### src/rtl/prog_rom_arbiter.sv
// rtl/prog_rom_arbiter.sv - program ROM arbiter for CPU fetch and debug readback, 2-cycle pipeline
// Optional debug port and starvation guard enabled by defining PROG_ROM_DBG_PORT_EN.
module prog_rom_arbiter (
  input  logic        clk,
  input  logic        rst_n,
  input  logic        cpu_fetch_req,
  input  logic [10:0] cpu_pc,
  output logic        cpu_gnt,
  output logic [13:0] cpu_instr,
  output logic        cpu_instr_valid,
  input  logic        dbg_req,
  input  logic [10:0] dbg_addr,
  output logic        dbg_ack,
  output logic [13:0] dbg_data,
  output logic [10:0] rom_addr,
  input  logic [13:0] rom_data,
  output logic        busy
);

  typedef enum logic [1:0] {
    IDLE    = 2'd0,
    GNT_CPU = 2'd1,
    GNT_DBG = 2'd2
  } grant_t;

  grant_t      grant;
  grant_t      s1_tag;
  logic [10:0] grant_addr;

`ifdef PROG_ROM_DBG_PORT_EN
  logic [1:0] starv_cnt;
  logic       dbg_inflight;
  logic       dbg_eligible;

  assign dbg_eligible = dbg_req && !dbg_inflight;

  // CPU wins unless it is idle or has already starved debug for three grants.
  always_comb begin
    grant      = IDLE;
    grant_addr = rom_addr;
    if (!rst_n) begin
      grant = IDLE;
    end else if (dbg_eligible && ((starv_cnt == 2'd3) || !cpu_fetch_req)) begin
      grant      = GNT_DBG;
      grant_addr = dbg_addr;
    end else if (cpu_fetch_req) begin
      grant      = GNT_CPU;
      grant_addr = cpu_pc;
    end
  end

  always_ff @(posedge clk or negedge rst_n) begin
    if (!rst_n) begin
      starv_cnt    <= 2'd0;
      dbg_inflight <= 1'b0;
    end else begin
      if ((grant == GNT_DBG) || !dbg_eligible) begin
        starv_cnt <= 2'd0;
      end else if (grant == GNT_CPU) begin
        starv_cnt <= starv_cnt + 2'd1;
      end
      // Cleared at the end of the ack cycle, so a new grant waits one more cycle.
      if (grant == GNT_DBG) begin
        dbg_inflight <= 1'b1;
      end else if (dbg_ack) begin
        dbg_inflight <= 1'b0;
      end
    end
  end

  always_ff @(posedge clk or negedge rst_n) begin
    if (!rst_n) begin
      dbg_ack  <= 1'b0;
      dbg_data <= 14'd0;
    end else begin
      dbg_ack <= (s1_tag == GNT_DBG);
      if (s1_tag == GNT_DBG) begin
        dbg_data <= rom_data;
      end
    end
  end
`else
  logic unused_dbg;

  assign unused_dbg = ^{dbg_req, dbg_addr};

  always_comb begin
    grant      = (rst_n && cpu_fetch_req) ? GNT_CPU : IDLE;
    grant_addr = cpu_pc;
  end

  assign dbg_ack  = 1'b0;
  assign dbg_data = 14'd0;
`endif

  assign cpu_gnt = (grant == GNT_CPU);

  // Stage 1: address to the ROM plus the owner tag of that access.
  always_ff @(posedge clk or negedge rst_n) begin
    if (!rst_n) begin
      s1_tag   <= IDLE;
      rom_addr <= 11'd0;
    end else begin
      s1_tag <= grant;
      if (grant != IDLE) begin
        rom_addr <= grant_addr;
      end
    end
  end

  always_ff @(posedge clk or negedge rst_n) begin
    if (!rst_n) begin
      cpu_instr_valid <= 1'b0;
      cpu_instr       <= 14'd0;
    end else begin
      cpu_instr_valid <= (s1_tag == GNT_CPU);
      if (s1_tag == GNT_CPU) begin
        cpu_instr <= rom_data;
      end
    end
  end

  assign busy = (s1_tag != IDLE) || cpu_instr_valid || dbg_ack;

  a_single_pulse: assert property (@(posedge clk) disable iff (!rst_n)
    !(cpu_instr_valid && dbg_ack));

endmodule

### config.mk
export PLATFORM = asap7
export DESIGN_NAME = prog_rom_arbiter
export DESIGN_NICKNAME = d
export VERILOG_FILES = /design/src/rtl/prog_rom_arbiter.sv
export SDC_FILE = /design/constraint.sdc
export NUM_CORES = 1
export LEC_CHECK = 0
export ABC_AREA = 0
export BUFFER_PORTS_ARGS = -buffer_cell BUFx2_ASAP7_75t_R
export CORE_MARGIN = 2
export CORE_UTILIZATION = 45
export CORNER = TC
export DETAILED_ROUTE_END_ITERATION = 12
export GPL_TIMING_DRIVEN = 0
export PLACE_DENSITY = 0.86
export SLEW_MARGIN = 25
export SYNTH_ARGS = -nofsm -noshare
export SYNTH_HDL_FRONTEND = slang
export SYNTH_SLANG_ARGS = --single-unit
### constraint.sdc
# times in ps, capacitances in fF
create_clock -name clk -period 220 [get_ports clk]
set_clock_uncertainty 15 [all_clocks]
set_input_delay 11 -clock clk [delete_from_list [all_inputs] [get_ports clk]]
set_output_delay 11 -clock clk [all_outputs]
set_load 0.5 [all_outputs]
==> results of run 1 <==
==> power by group <==
| group | total, mW | internal, mW | switching [mW] |
|---|---|---|---|
| registers | 0.144 | 0.134 | 0.00917 |
| clock network | 0.0595 | 0.0187 | 0.0408 |
| logic | 0.127 | 0.0791 | 0.0481 |
| total | 0.330 | 0.232 | 0.0981 |
==> synthesized netlist by cell type <==
cell type / count
BUFx2: 15
BUFx4f: 1
AO21x1: 17
AND2x2: 14
INVx3: 1
TIELOx1: 1
DFFASRHQNx1: 27
AO21x2: 7
BUFx12f: 1
INVx1: 27
AND2x4: 1
NOR2x1: 10
TIEHIx1: 1
BUFx6f: 2
OA21x2: 1
NAND2x1: 2
==> worst max-delay path by stage <==
stage | startpoint | end | slack, ps | depth (start not counted)
after floorplan | s1_tag[0]$_DFF_PN0_ | cpu_instr[10]$_DFFE_PN0P_ | 44 | 3
after global placement | rst_n | rom_addr[10]$_DFFE_PN0P_ | 13 | 5
after detailed placement | rst_n | rom_addr[10]$_DFFE_PN0P_ | 12 | 5
after CTS | s1_tag[0]$_DFF_PN0_ | cpu_instr[3]$_DFFE_PN0P_ | 8 | 5
after global routing | s1_tag[0]$_DFF_PN0_ | cpu_instr[4]$_DFFE_PN0P_ | 0.6 | 5
final | s1_tag[0]$_DFF_PN0_ | cpu_instr[2]$_DFFE_PN0P_ | 8 | 5
==> layout make-up <==
type | instances | area share (%)
plain buffers | 19 | 5.63
clock buffers | 4 | 0.931
inverters | 28 | 4.00
multi-input cells | 52 | 15.1
flip-flops and latches | 27 | 32.7
well taps | 44 | 4.10
tie cells | 42 | 5.87
repair buffers | 136 | 31.7
==> worst max-delay path, cell delays in order, from the launching register on <==
cell and delay, ps:
DFFASRHQNx1 73, BUFx3 31, INVx3 14, BUFx4f 25, AO21x1 20, BUFx2 19
==> through the flow <==
stage                     setup WS (ps)  cells  power [mW]  util (%)  cell area, um^2
after floorplan                    43.6    168       0.201         -             19.8
after global placement             13.3    267       0.237      67.5             25.1
after detailed placement           12.4    267       0.238      67.5             25.1
after CTS                          7.71    352       0.329      84.2             31.3
after global routing              0.624    352       0.343      84.2             31.3
final                              7.99    352       0.330      84.2             31.3
==> logic make-up after synthesis <==
group / Yosys count / synth area share [%]
and+or+nand+nor: 27 / 13.4
buffers and inverters: 47 / 16.7
DFF: 27 / 56.7
other: 2 / 0.484
AOI/OAI and AO/OA: 25 / 12.8
==> flip-flops by register name (all words and copies together) (netlist names) <==
name / count
rom_addr: 11
cpu_instr: 14
s1_tag: 1
cpu_instr_valid: 1
==> routing by layer <==
| layer | share of wire [%] | GRT usage (%) |
|---|---|---|
| M2 | 34 | 12.8 |
| M3 | 48 | 12.6 |
| M4 | 13 | 3.16 |
| M5 | 3.7 | 1.72 |
| M6 | 0 | 0 |
| M7 | 0 | 0 |
==> timing repair <==
action | CTS | global route
endpoints found under the hold margin | 53 | 0
setup endpoints to repair | 1 | 0
setup buffers | 1 | 0
hold buffers | 80 | 0
==> results_dict.tcl, run 1 <==
set metrics [dict create \
    ant_nets 0 \
    wl_m3_um 262 \
    post-route-drc-count 0 \
    cts_resized 0 \
    area_delta_synth_final_pct 73.4 \
    clkSlewWorstSetupHoldPaths_ps 42 \
    ys_seq_area_share_pct 56.7 \
    syn-instance-count 128 \
    max_freq_ghz 4.72 \
    wl_um 542 \
    final_cell_mix "BUFx2, INVx1, DFFASRHQNx1, TIEHIx1, AO21x1" \
    cap_violations 0 \
    power_density_mw_per_mm2 10500 \
    synthTopCellsByArea "DFFASRHQNx1, AO21x1, AND2x2" \
    status "finished clean" \
    h-tree-depth 1 \
    rsz0062_at_grt "false" \
    multi_input_area_um2 4.72 \
    coreArea_um2 37.2 \
    vias 1733 \
    die_h_um 10.3 \
    diodes 0 \
    min_from "rom_data[1]" \
    rr_worst_depth 5 \
    port_buffers 55 \
    worstSkewPairLatency_ps 49 \
    timing.rr.start "s1_tag[0]$_DFF_PN0_" \
    hold_viol_final 0 \
    nets 349 \
    overflow 0 \
    min_period_ps 212 \
    hpwlAfterDp_um 344 \
    relSlewSlack_pct 62.2 \
    final_common_cell "BUFx2" \
    wl_m2_um 186 \
    grt_start_max_net_pins 28 \
    r2r_slack_ps 8 \
    grt_pass1_wl_um 862 \
    rr_endpoint "cpu_instr[2]$_DFFE_PN0P_" \
    ios 83 \
    cp.arrival_ps 233 \
    root_buffer "BUFx2" \
    start_util_pct 48.6 \
    yosys.cell_types.count 16 \
    avgRoutedWirePerCell_um 1.54 \
    clock_sinks 27 \
    worstMarginPinSlew_ps 121 \
    final-seq-area_um2 10.2 \
    firstDrtPassIters 4 \
    cts_buffers 3 \
    crit_path_max_fanout 10 \
    die-area_um2 107 \
    grt_pass1_vias 1679 \
    post-route-period-util_pct 96.4 \
    wl_m4_um 73 \
    final_max_slew_viol_count 0 \
    die-width_um 10.3 \
    cp.required_ps 241 \
    setup_tns_ps 0 \
    vdd_drop_max_uv 4480 \
    grt_usage_pct 6.25 \
    yosysTopAreaCellShare_pct 56.7 \
    min_path_type "in2reg" \
    avgSynthCellArea_um2 0.141 \
    hold_depth 5 \
    gp_congestion 0.531 \
    clock_path_buffers 2 \
    start_kind "flip-flop" \
    fp-row-count 22 \
    post_drt_via_cell_ratio 4.92 \
    nFillCells 152 \
    cts_tree "done" \
    yosys_warnings 1 \
    hold_end "cpu_instr[1]$_DFFE_PN0P_" \
    whs_ps 7.26 \
    syn-cell-area_um2 18.1 \
    crit_type "reg2reg" \
    crit_path_end_kind "flip-flop" \
    drtIter0Drc 43 \
    synth_seq_cells 27 \
    synth_top_area_cell "DFFASRHQNx1" \
    drive_gt1_share_pct 59.4 \
    power.leakage_nw 22.7 \
    setup_viol 0 \
]
No activity file was read; power rests on OpenSTA's default activity.
==> run 2, diff against run 1 <==
--- a/config.mk
+++ b/config.mk
@@ -11,7 +11,7 @@
 export CORE_UTILIZATION = 45
 export CORNER = TC
 export DETAILED_ROUTE_END_ITERATION = 12
-export GPL_TIMING_DRIVEN = 0
+export GPL_TIMING_DRIVEN = 1
 export PLACE_DENSITY = 0.86
 export SLEW_MARGIN = 25
 export SYNTH_ARGS = -nofsm -noshare
==> run 2 against run 1 <==
  * Clock power is 26% higher
  * Sequential power hardly changed
  * Via count is 6.9% lower
  * Design area is 4.2% lower
  * Count of clock-buffer cells in the layout stayed put
  * Combinational power is 5% lower
  * Flip-flop and latch count stayed put
  * Critical endpoint is now busy
  * Critical path depth is 2 lower
  * First-iteration DRC count is 42% lower
  * Register-to-register slack better by 12 ps
  * Total power is 2.6% higher
==> results_dict.tcl, run 2 (same netlist as run 1, synthesis figures left out) <==
set metrics [dict create \
    post-route-drc-count 0 \
    min_path_type "in2reg" \
    post-route-period-util_pct 95.1 \
    ant_nets 0 \
    vias 1613 \
    setup_viol 0 \
    cp.required_ps 194 \
    grt_usage_pct 5.88 \
    cap_violations 0 \
    cp.arrival_ps 183 \
    dpl_cell_area_um2 23.6 \
    power_density_mw_per_mm2 11300 \
    top_register "cpu_instr" \
    nets 333 \
    grt_start_max_net_pins 28 \
    post_drt_via_cell_ratio 4.80 \
    crit_path_max_fanout 10 \
    finish.instance_area_um2 30.0 \
    coreArea_um2 37.2 \
    wl_um 514 \
    m4_usage_pct 3.01 \
    start_util_pct 48.6 \
    drtIter0Drc 25 \
    setup_tns_ps 0 \
    cts_buffers 3 \
    fp-row-count 22 \
    clkSlewWorstSetupHoldPaths_ps 44 \
    use_m2_pct 11.5 \
    die-width_um 10.3 \
    largest_register_ffs 14 \
    status "finished clean" \
    crit_type "reg2out" \
    die_h_um 10.3 \
    final_cell_mix "BUFx2, INVx1, DFFASRHQNx1, TIEHIx1, AO21x1" \
    overflow 0 \
    diodes 0 \
    clock_sinks 27 \
    grt_pass1_wl_um 829 \
    r2r_slack_ps 20 \
    grt-busiest-layer "M3" \
    finalCoreUtilization_pct 80.6 \
    hpwlAfterDp_um 341 \
    die-area_um2 107 \
    cts_tree "done" \
    max_freq_ghz 4.78 \
    min_period_ps 209 \
    crit_path_end_kind "output pin" \
    vdd_drop_max_uv 4840 \
    port_buffers 55 \
    power.leakage_nw 20.1 \
    final_max_slew_viol_count 0 \
    hold_viol_final 0 \
    reg_top3 "cpu_instr: 14 flops, rom_addr: 11 flops" \
    use_m3_pct 12.4 \
    cts_resized 0 \
    relSlewSlack_pct 64.9 \
    firstDrtPassIters 3 \
    gp_congestion 0.527 \
    start_kind "flip-flop" \
    final_common_cell "BUFx2" \
    clock_path_buffers 2 \
    ios 83 \
    rsz0062_at_grt "false" \
    grt_pass1_vias 1678 \
    worstSkewPairLatency_ps 50 \
    root_buffer "BUFx2" \
    worstMarginPinSlew_ps 112 \
    drive_gt1_share_pct 57.2 \
    avgRoutedWirePerCell_um 1.53 \
    h-tree-depth 1 \
    area_delta_synth_final_pct 66.0 \
]
run 2: power breakdown:
group	leakage [nW]	internal (mW)	total, mW	switching [mW]
combinational	15.0	0.0742	0.121	0.0465
clock	0.512	0.0332	0.0748	0.0415
sequential	4.61	0.134	0.143	0.00886
run 2: cell type report:
type | count | area, um^2
multi-input cells | 52 | 4.72
repair buffers | 139 | 10.2
clock buffers | 4 | 0.423
flip-flops and latches | 27 | 10.2
well taps | 44 | 1.28
fillers | 181 | 7.22
inverters | 28 | 1.25
tie cells | 42 | 1.84
run 2: repair_timing:
action / 4_1_cts / 5_1_grt
setup endpoints to repair: 1 / 0
hold endpoints to repair: 53 / 0
setup buffers: 1 / 0
hold buffers: 81 / 0
run 2: critical path: stages, from the launching register on:
cell and delay [ps]:
DFFASRHQNx1 74, BUFx6f 28, NAND2x1 11, BUFx2 20
run 2: metrics by stage:
step,power [mW],setup slack [ps],cells,hold WS (ps)
6_report,0.339,10.8,336,6.66
4_1_cts,0.337,11.5,336,4.98
3_5_place_dp,0.232,32.8,250,20.0
3_3_place_gp,0.230,33.2,250,19.7
5_1_grt,0.351,3.86,336,5.95
2_1_floorplan,0.201,43.6,168,-25.2
run 2: worst paths after layout:
check                                       endpoint  cells after the start                     start
max reg2reg                cpu_instr[10]$_DFFE_PN0P_                      4       s1_tag[0]$_DFF_PN0_
max                                             busy                      3       s1_tag[0]$_DFF_PN0_
min in group asynchronous    rom_addr[4]$_DFFE_PN0P_                      5                     rst_n
max in group asynchronous   cpu_instr[3]$_DFFE_PN0P_                      5                     rst_n
min reg2reg                 rom_addr[10]$_DFFE_PN0P_                      3  rom_addr[10]$_DFFE_PN0P_
min                         cpu_instr[8]$_DFFE_PN0P_                      5               rom_data[8]
run 2: layer usage:
layer / share of wire (%) / wire [um]
M3: 51 / 260
M7: 0 / 0
M5: 3.9 / 20
M6: 0 / 0
M4: 10 / 53
M2: 35 / 180
==> run 3, diff against run 2 <==
--- a/config.mk
+++ b/config.mk
@@ -12,7 +12,9 @@
 export CORNER = TC
 export DETAILED_ROUTE_END_ITERATION = 12
 export GPL_TIMING_DRIVEN = 1
+export MAX_ROUTING_LAYER = M5
 export PLACE_DENSITY = 0.86
+export REMOVE_ABC_BUFFERS = 1
 export SLEW_MARGIN = 25
 export SYNTH_ARGS = -nofsm -noshare
 export SYNTH_HDL_FRONTEND = slang
==> run 3 against run 2 <==
  * Die area unchanged
  * Routed wire length grew 4.1%
  * Critical endpoint unchanged
  * Sequential share of layout area up 0.12 points
==> results_dict.tcl, run 3 (same netlist as run 1, synthesis figures left out) <==
set metrics [dict create \
    path_buf_inv 2 \
    setup_tns_ps 0 \
    nets 334 \
    critical_path.cell_chain "BUFx3, NAND2x1, BUFx2" \
    cts_tree "done" \
    crit_path_end_kind "output pin" \
    hold_viol_final 0 \
    ant_nets 0 \
    port_buffers 55 \
    relSlewSlack_pct 64.7 \
    layout.cells.non_filler 337 \
    fp-row-count 22 \
    final_common_cell "BUFx2" \
    die-area_um2 107 \
    setup_viol 0 \
    die-width_um 10.3 \
    whs_ps 5.37 \
    min_path_type "in2reg" \
    largest_register_ffs 14 \
    rsz0062_at_grt "false" \
    cp_slowest_cell "DFFASRHQNx1" \
    wl_um 535 \
    ios 83 \
    totalPowerFinal_mw 0.324 \
    hold_end "s1_tag[0]$_DFF_PN0_" \
    finalCoreUtilization_pct 80.3 \
    reg_top3 "cpu_instr: 14 flops, rom_addr: 11 flops" \
    power_density_mw_per_mm2 10800 \
    dpl_cell_area_um2 23.5 \
    area_delta_synth_final_pct 65.5 \
    cap_violations 0 \
    post-place-ws_ps 44.7 \
    avgRoutedWirePerCell_um 1.59 \
    place_inst 250 \
    post_drt_via_cell_ratio 4.94 \
    max_freq_ghz 4.68 \
    grt_pass1_wl_um 829 \
    layout_setup_ws_ps 6.38 \
    grt_start_max_net_pins 28 \
    cp.required_ps 194 \
    crit_family "flip-flops" \
    hold_depth 4 \
    hpwlAfterDp_um 329 \
    worstSkewPairLatency_ps 49 \
    clock_path_buffers 2 \
    top_register "cpu_instr" \
    crit_path_max_fanout 15 \
    post-route-drc-count 0 \
    clock_sinks 27 \
    start_util_pct 48.6 \
    final_max_slew_viol_count 0 \
    die_h_um 10.3 \
    drive_gt1_share_pct 57.3 \
    gp_congestion 0.567 \
    firstDrtPassIters 3 \
    critPathMaxStageDelay_ps 68 \
    worstMarginPinSlew_ps 113 \
    vdd_drop_max_uv 4800 \
    rr_endpoint "cpu_instr[10]$_DFFE_PN0P_" \
    drtIter0Drc 13 \
    grt_usage_pct 7.91 \
    coreArea_um2 37.2 \
    final_cell_mix "BUFx2, INVx1, DFFASRHQNx1, TIEHIx1, AO21x1" \
    h-tree-depth 1 \
    overflow 0 \
    vias 1665 \
    crit_type "reg2out" \
    cts_buffers 3 \
    power.leakage_nw 19.9 \
    min_from "cpu_fetch_req" \
    start_kind "flip-flop" \
    post-route-period-util_pct 97.1 \
    r2r_slack_ps 17 \
    rr_worst_depth 5 \
    finish.instance_area_um2 29.9 \
    status "finished clean" \
    cp.arrival_ps 188 \
    diodes 0 \
    min_period_ps 214 \
    timing.rr.start "s1_tag[0]$_DFF_PN0_" \
    grt_pass1_vias 1618 \
    cts_resized 0 \
    root_buffer "BUFx2" \
    clkSlewWorstSetupHoldPaths_ps 42 \
]
run 3: changes by cell type in the layout (fill, tap and decap cells not counted):
cell / change
BUFx6f: -1
BUFx3: +2
BUFx10: -1
BUFx2: +1
run 3: final cells by class:
cell class | instances | area (um^2)
clock buffer | 4 | 0.292
fill | 159 | 7.32
inverter | 28 | 1.25
multi-input combinational | 52 | 4.72
sequential | 27 | 10.2
tap | 44 | 1.28
tie | 42 | 1.84
timing repair buffer | 140 | 10.3
run 3: power breakdown:
part / internal, mW / leakage (nW) / switching (mW)
combinational: 0.0743 / 15.0 / 0.0476
clock: 0.0186 / 0.273 / 0.0400
sequential: 0.135 / 4.61 / 0.00879
total: 0.227 / 19.9 / 0.0964
run 3: layer usage:
layer	up-vias	part of all wire, %	GRT usage (%)	routed length [um]
M4	28	13	3.64	71
M7	-	0	-	0
M6	0	0	-	0
M2	849	36	12.2	194
M5	0	6.0	2.40	32
M3	141	44	11.6	236
M1	647	-	-	-
run 3: timing repair:
item	CTS	global route
setup endpoints to repair	1	1
setup buffers	1	1
hold buffers	81	0
gates cloned	0	0
hold endpoints to repair	53	0
run 3: how the worst max path moves through the flow:
stage               depth (start not counted)  slack, ps                start                  endpoint
floorplan                                   2         34  s1_tag[0]$_DFF_PN0_  cpu_instr[0]$_DFFE_PN0P_
global placement                            3         46  s1_tag[0]$_DFF_PN0_  cpu_instr[8]$_DFFE_PN0P_
detailed placement                          3         45  s1_tag[0]$_DFF_PN0_  cpu_instr[4]$_DFFE_PN0P_
CTS                                         3          6  s1_tag[0]$_DFF_PN0_                      busy
global route                                3        0.5  s1_tag[0]$_DFF_PN0_                      busy
finish                                      3          6  s1_tag[0]$_DFF_PN0_                      busy
run 3: worst register-to-register path, delay by kind of cell (launching register included):
kind | cells | stage delay [ps]
DFF | 1 | 68
AOI/OAI and AO/OA | 1 | 27
buffers and inverters | 4 | 79
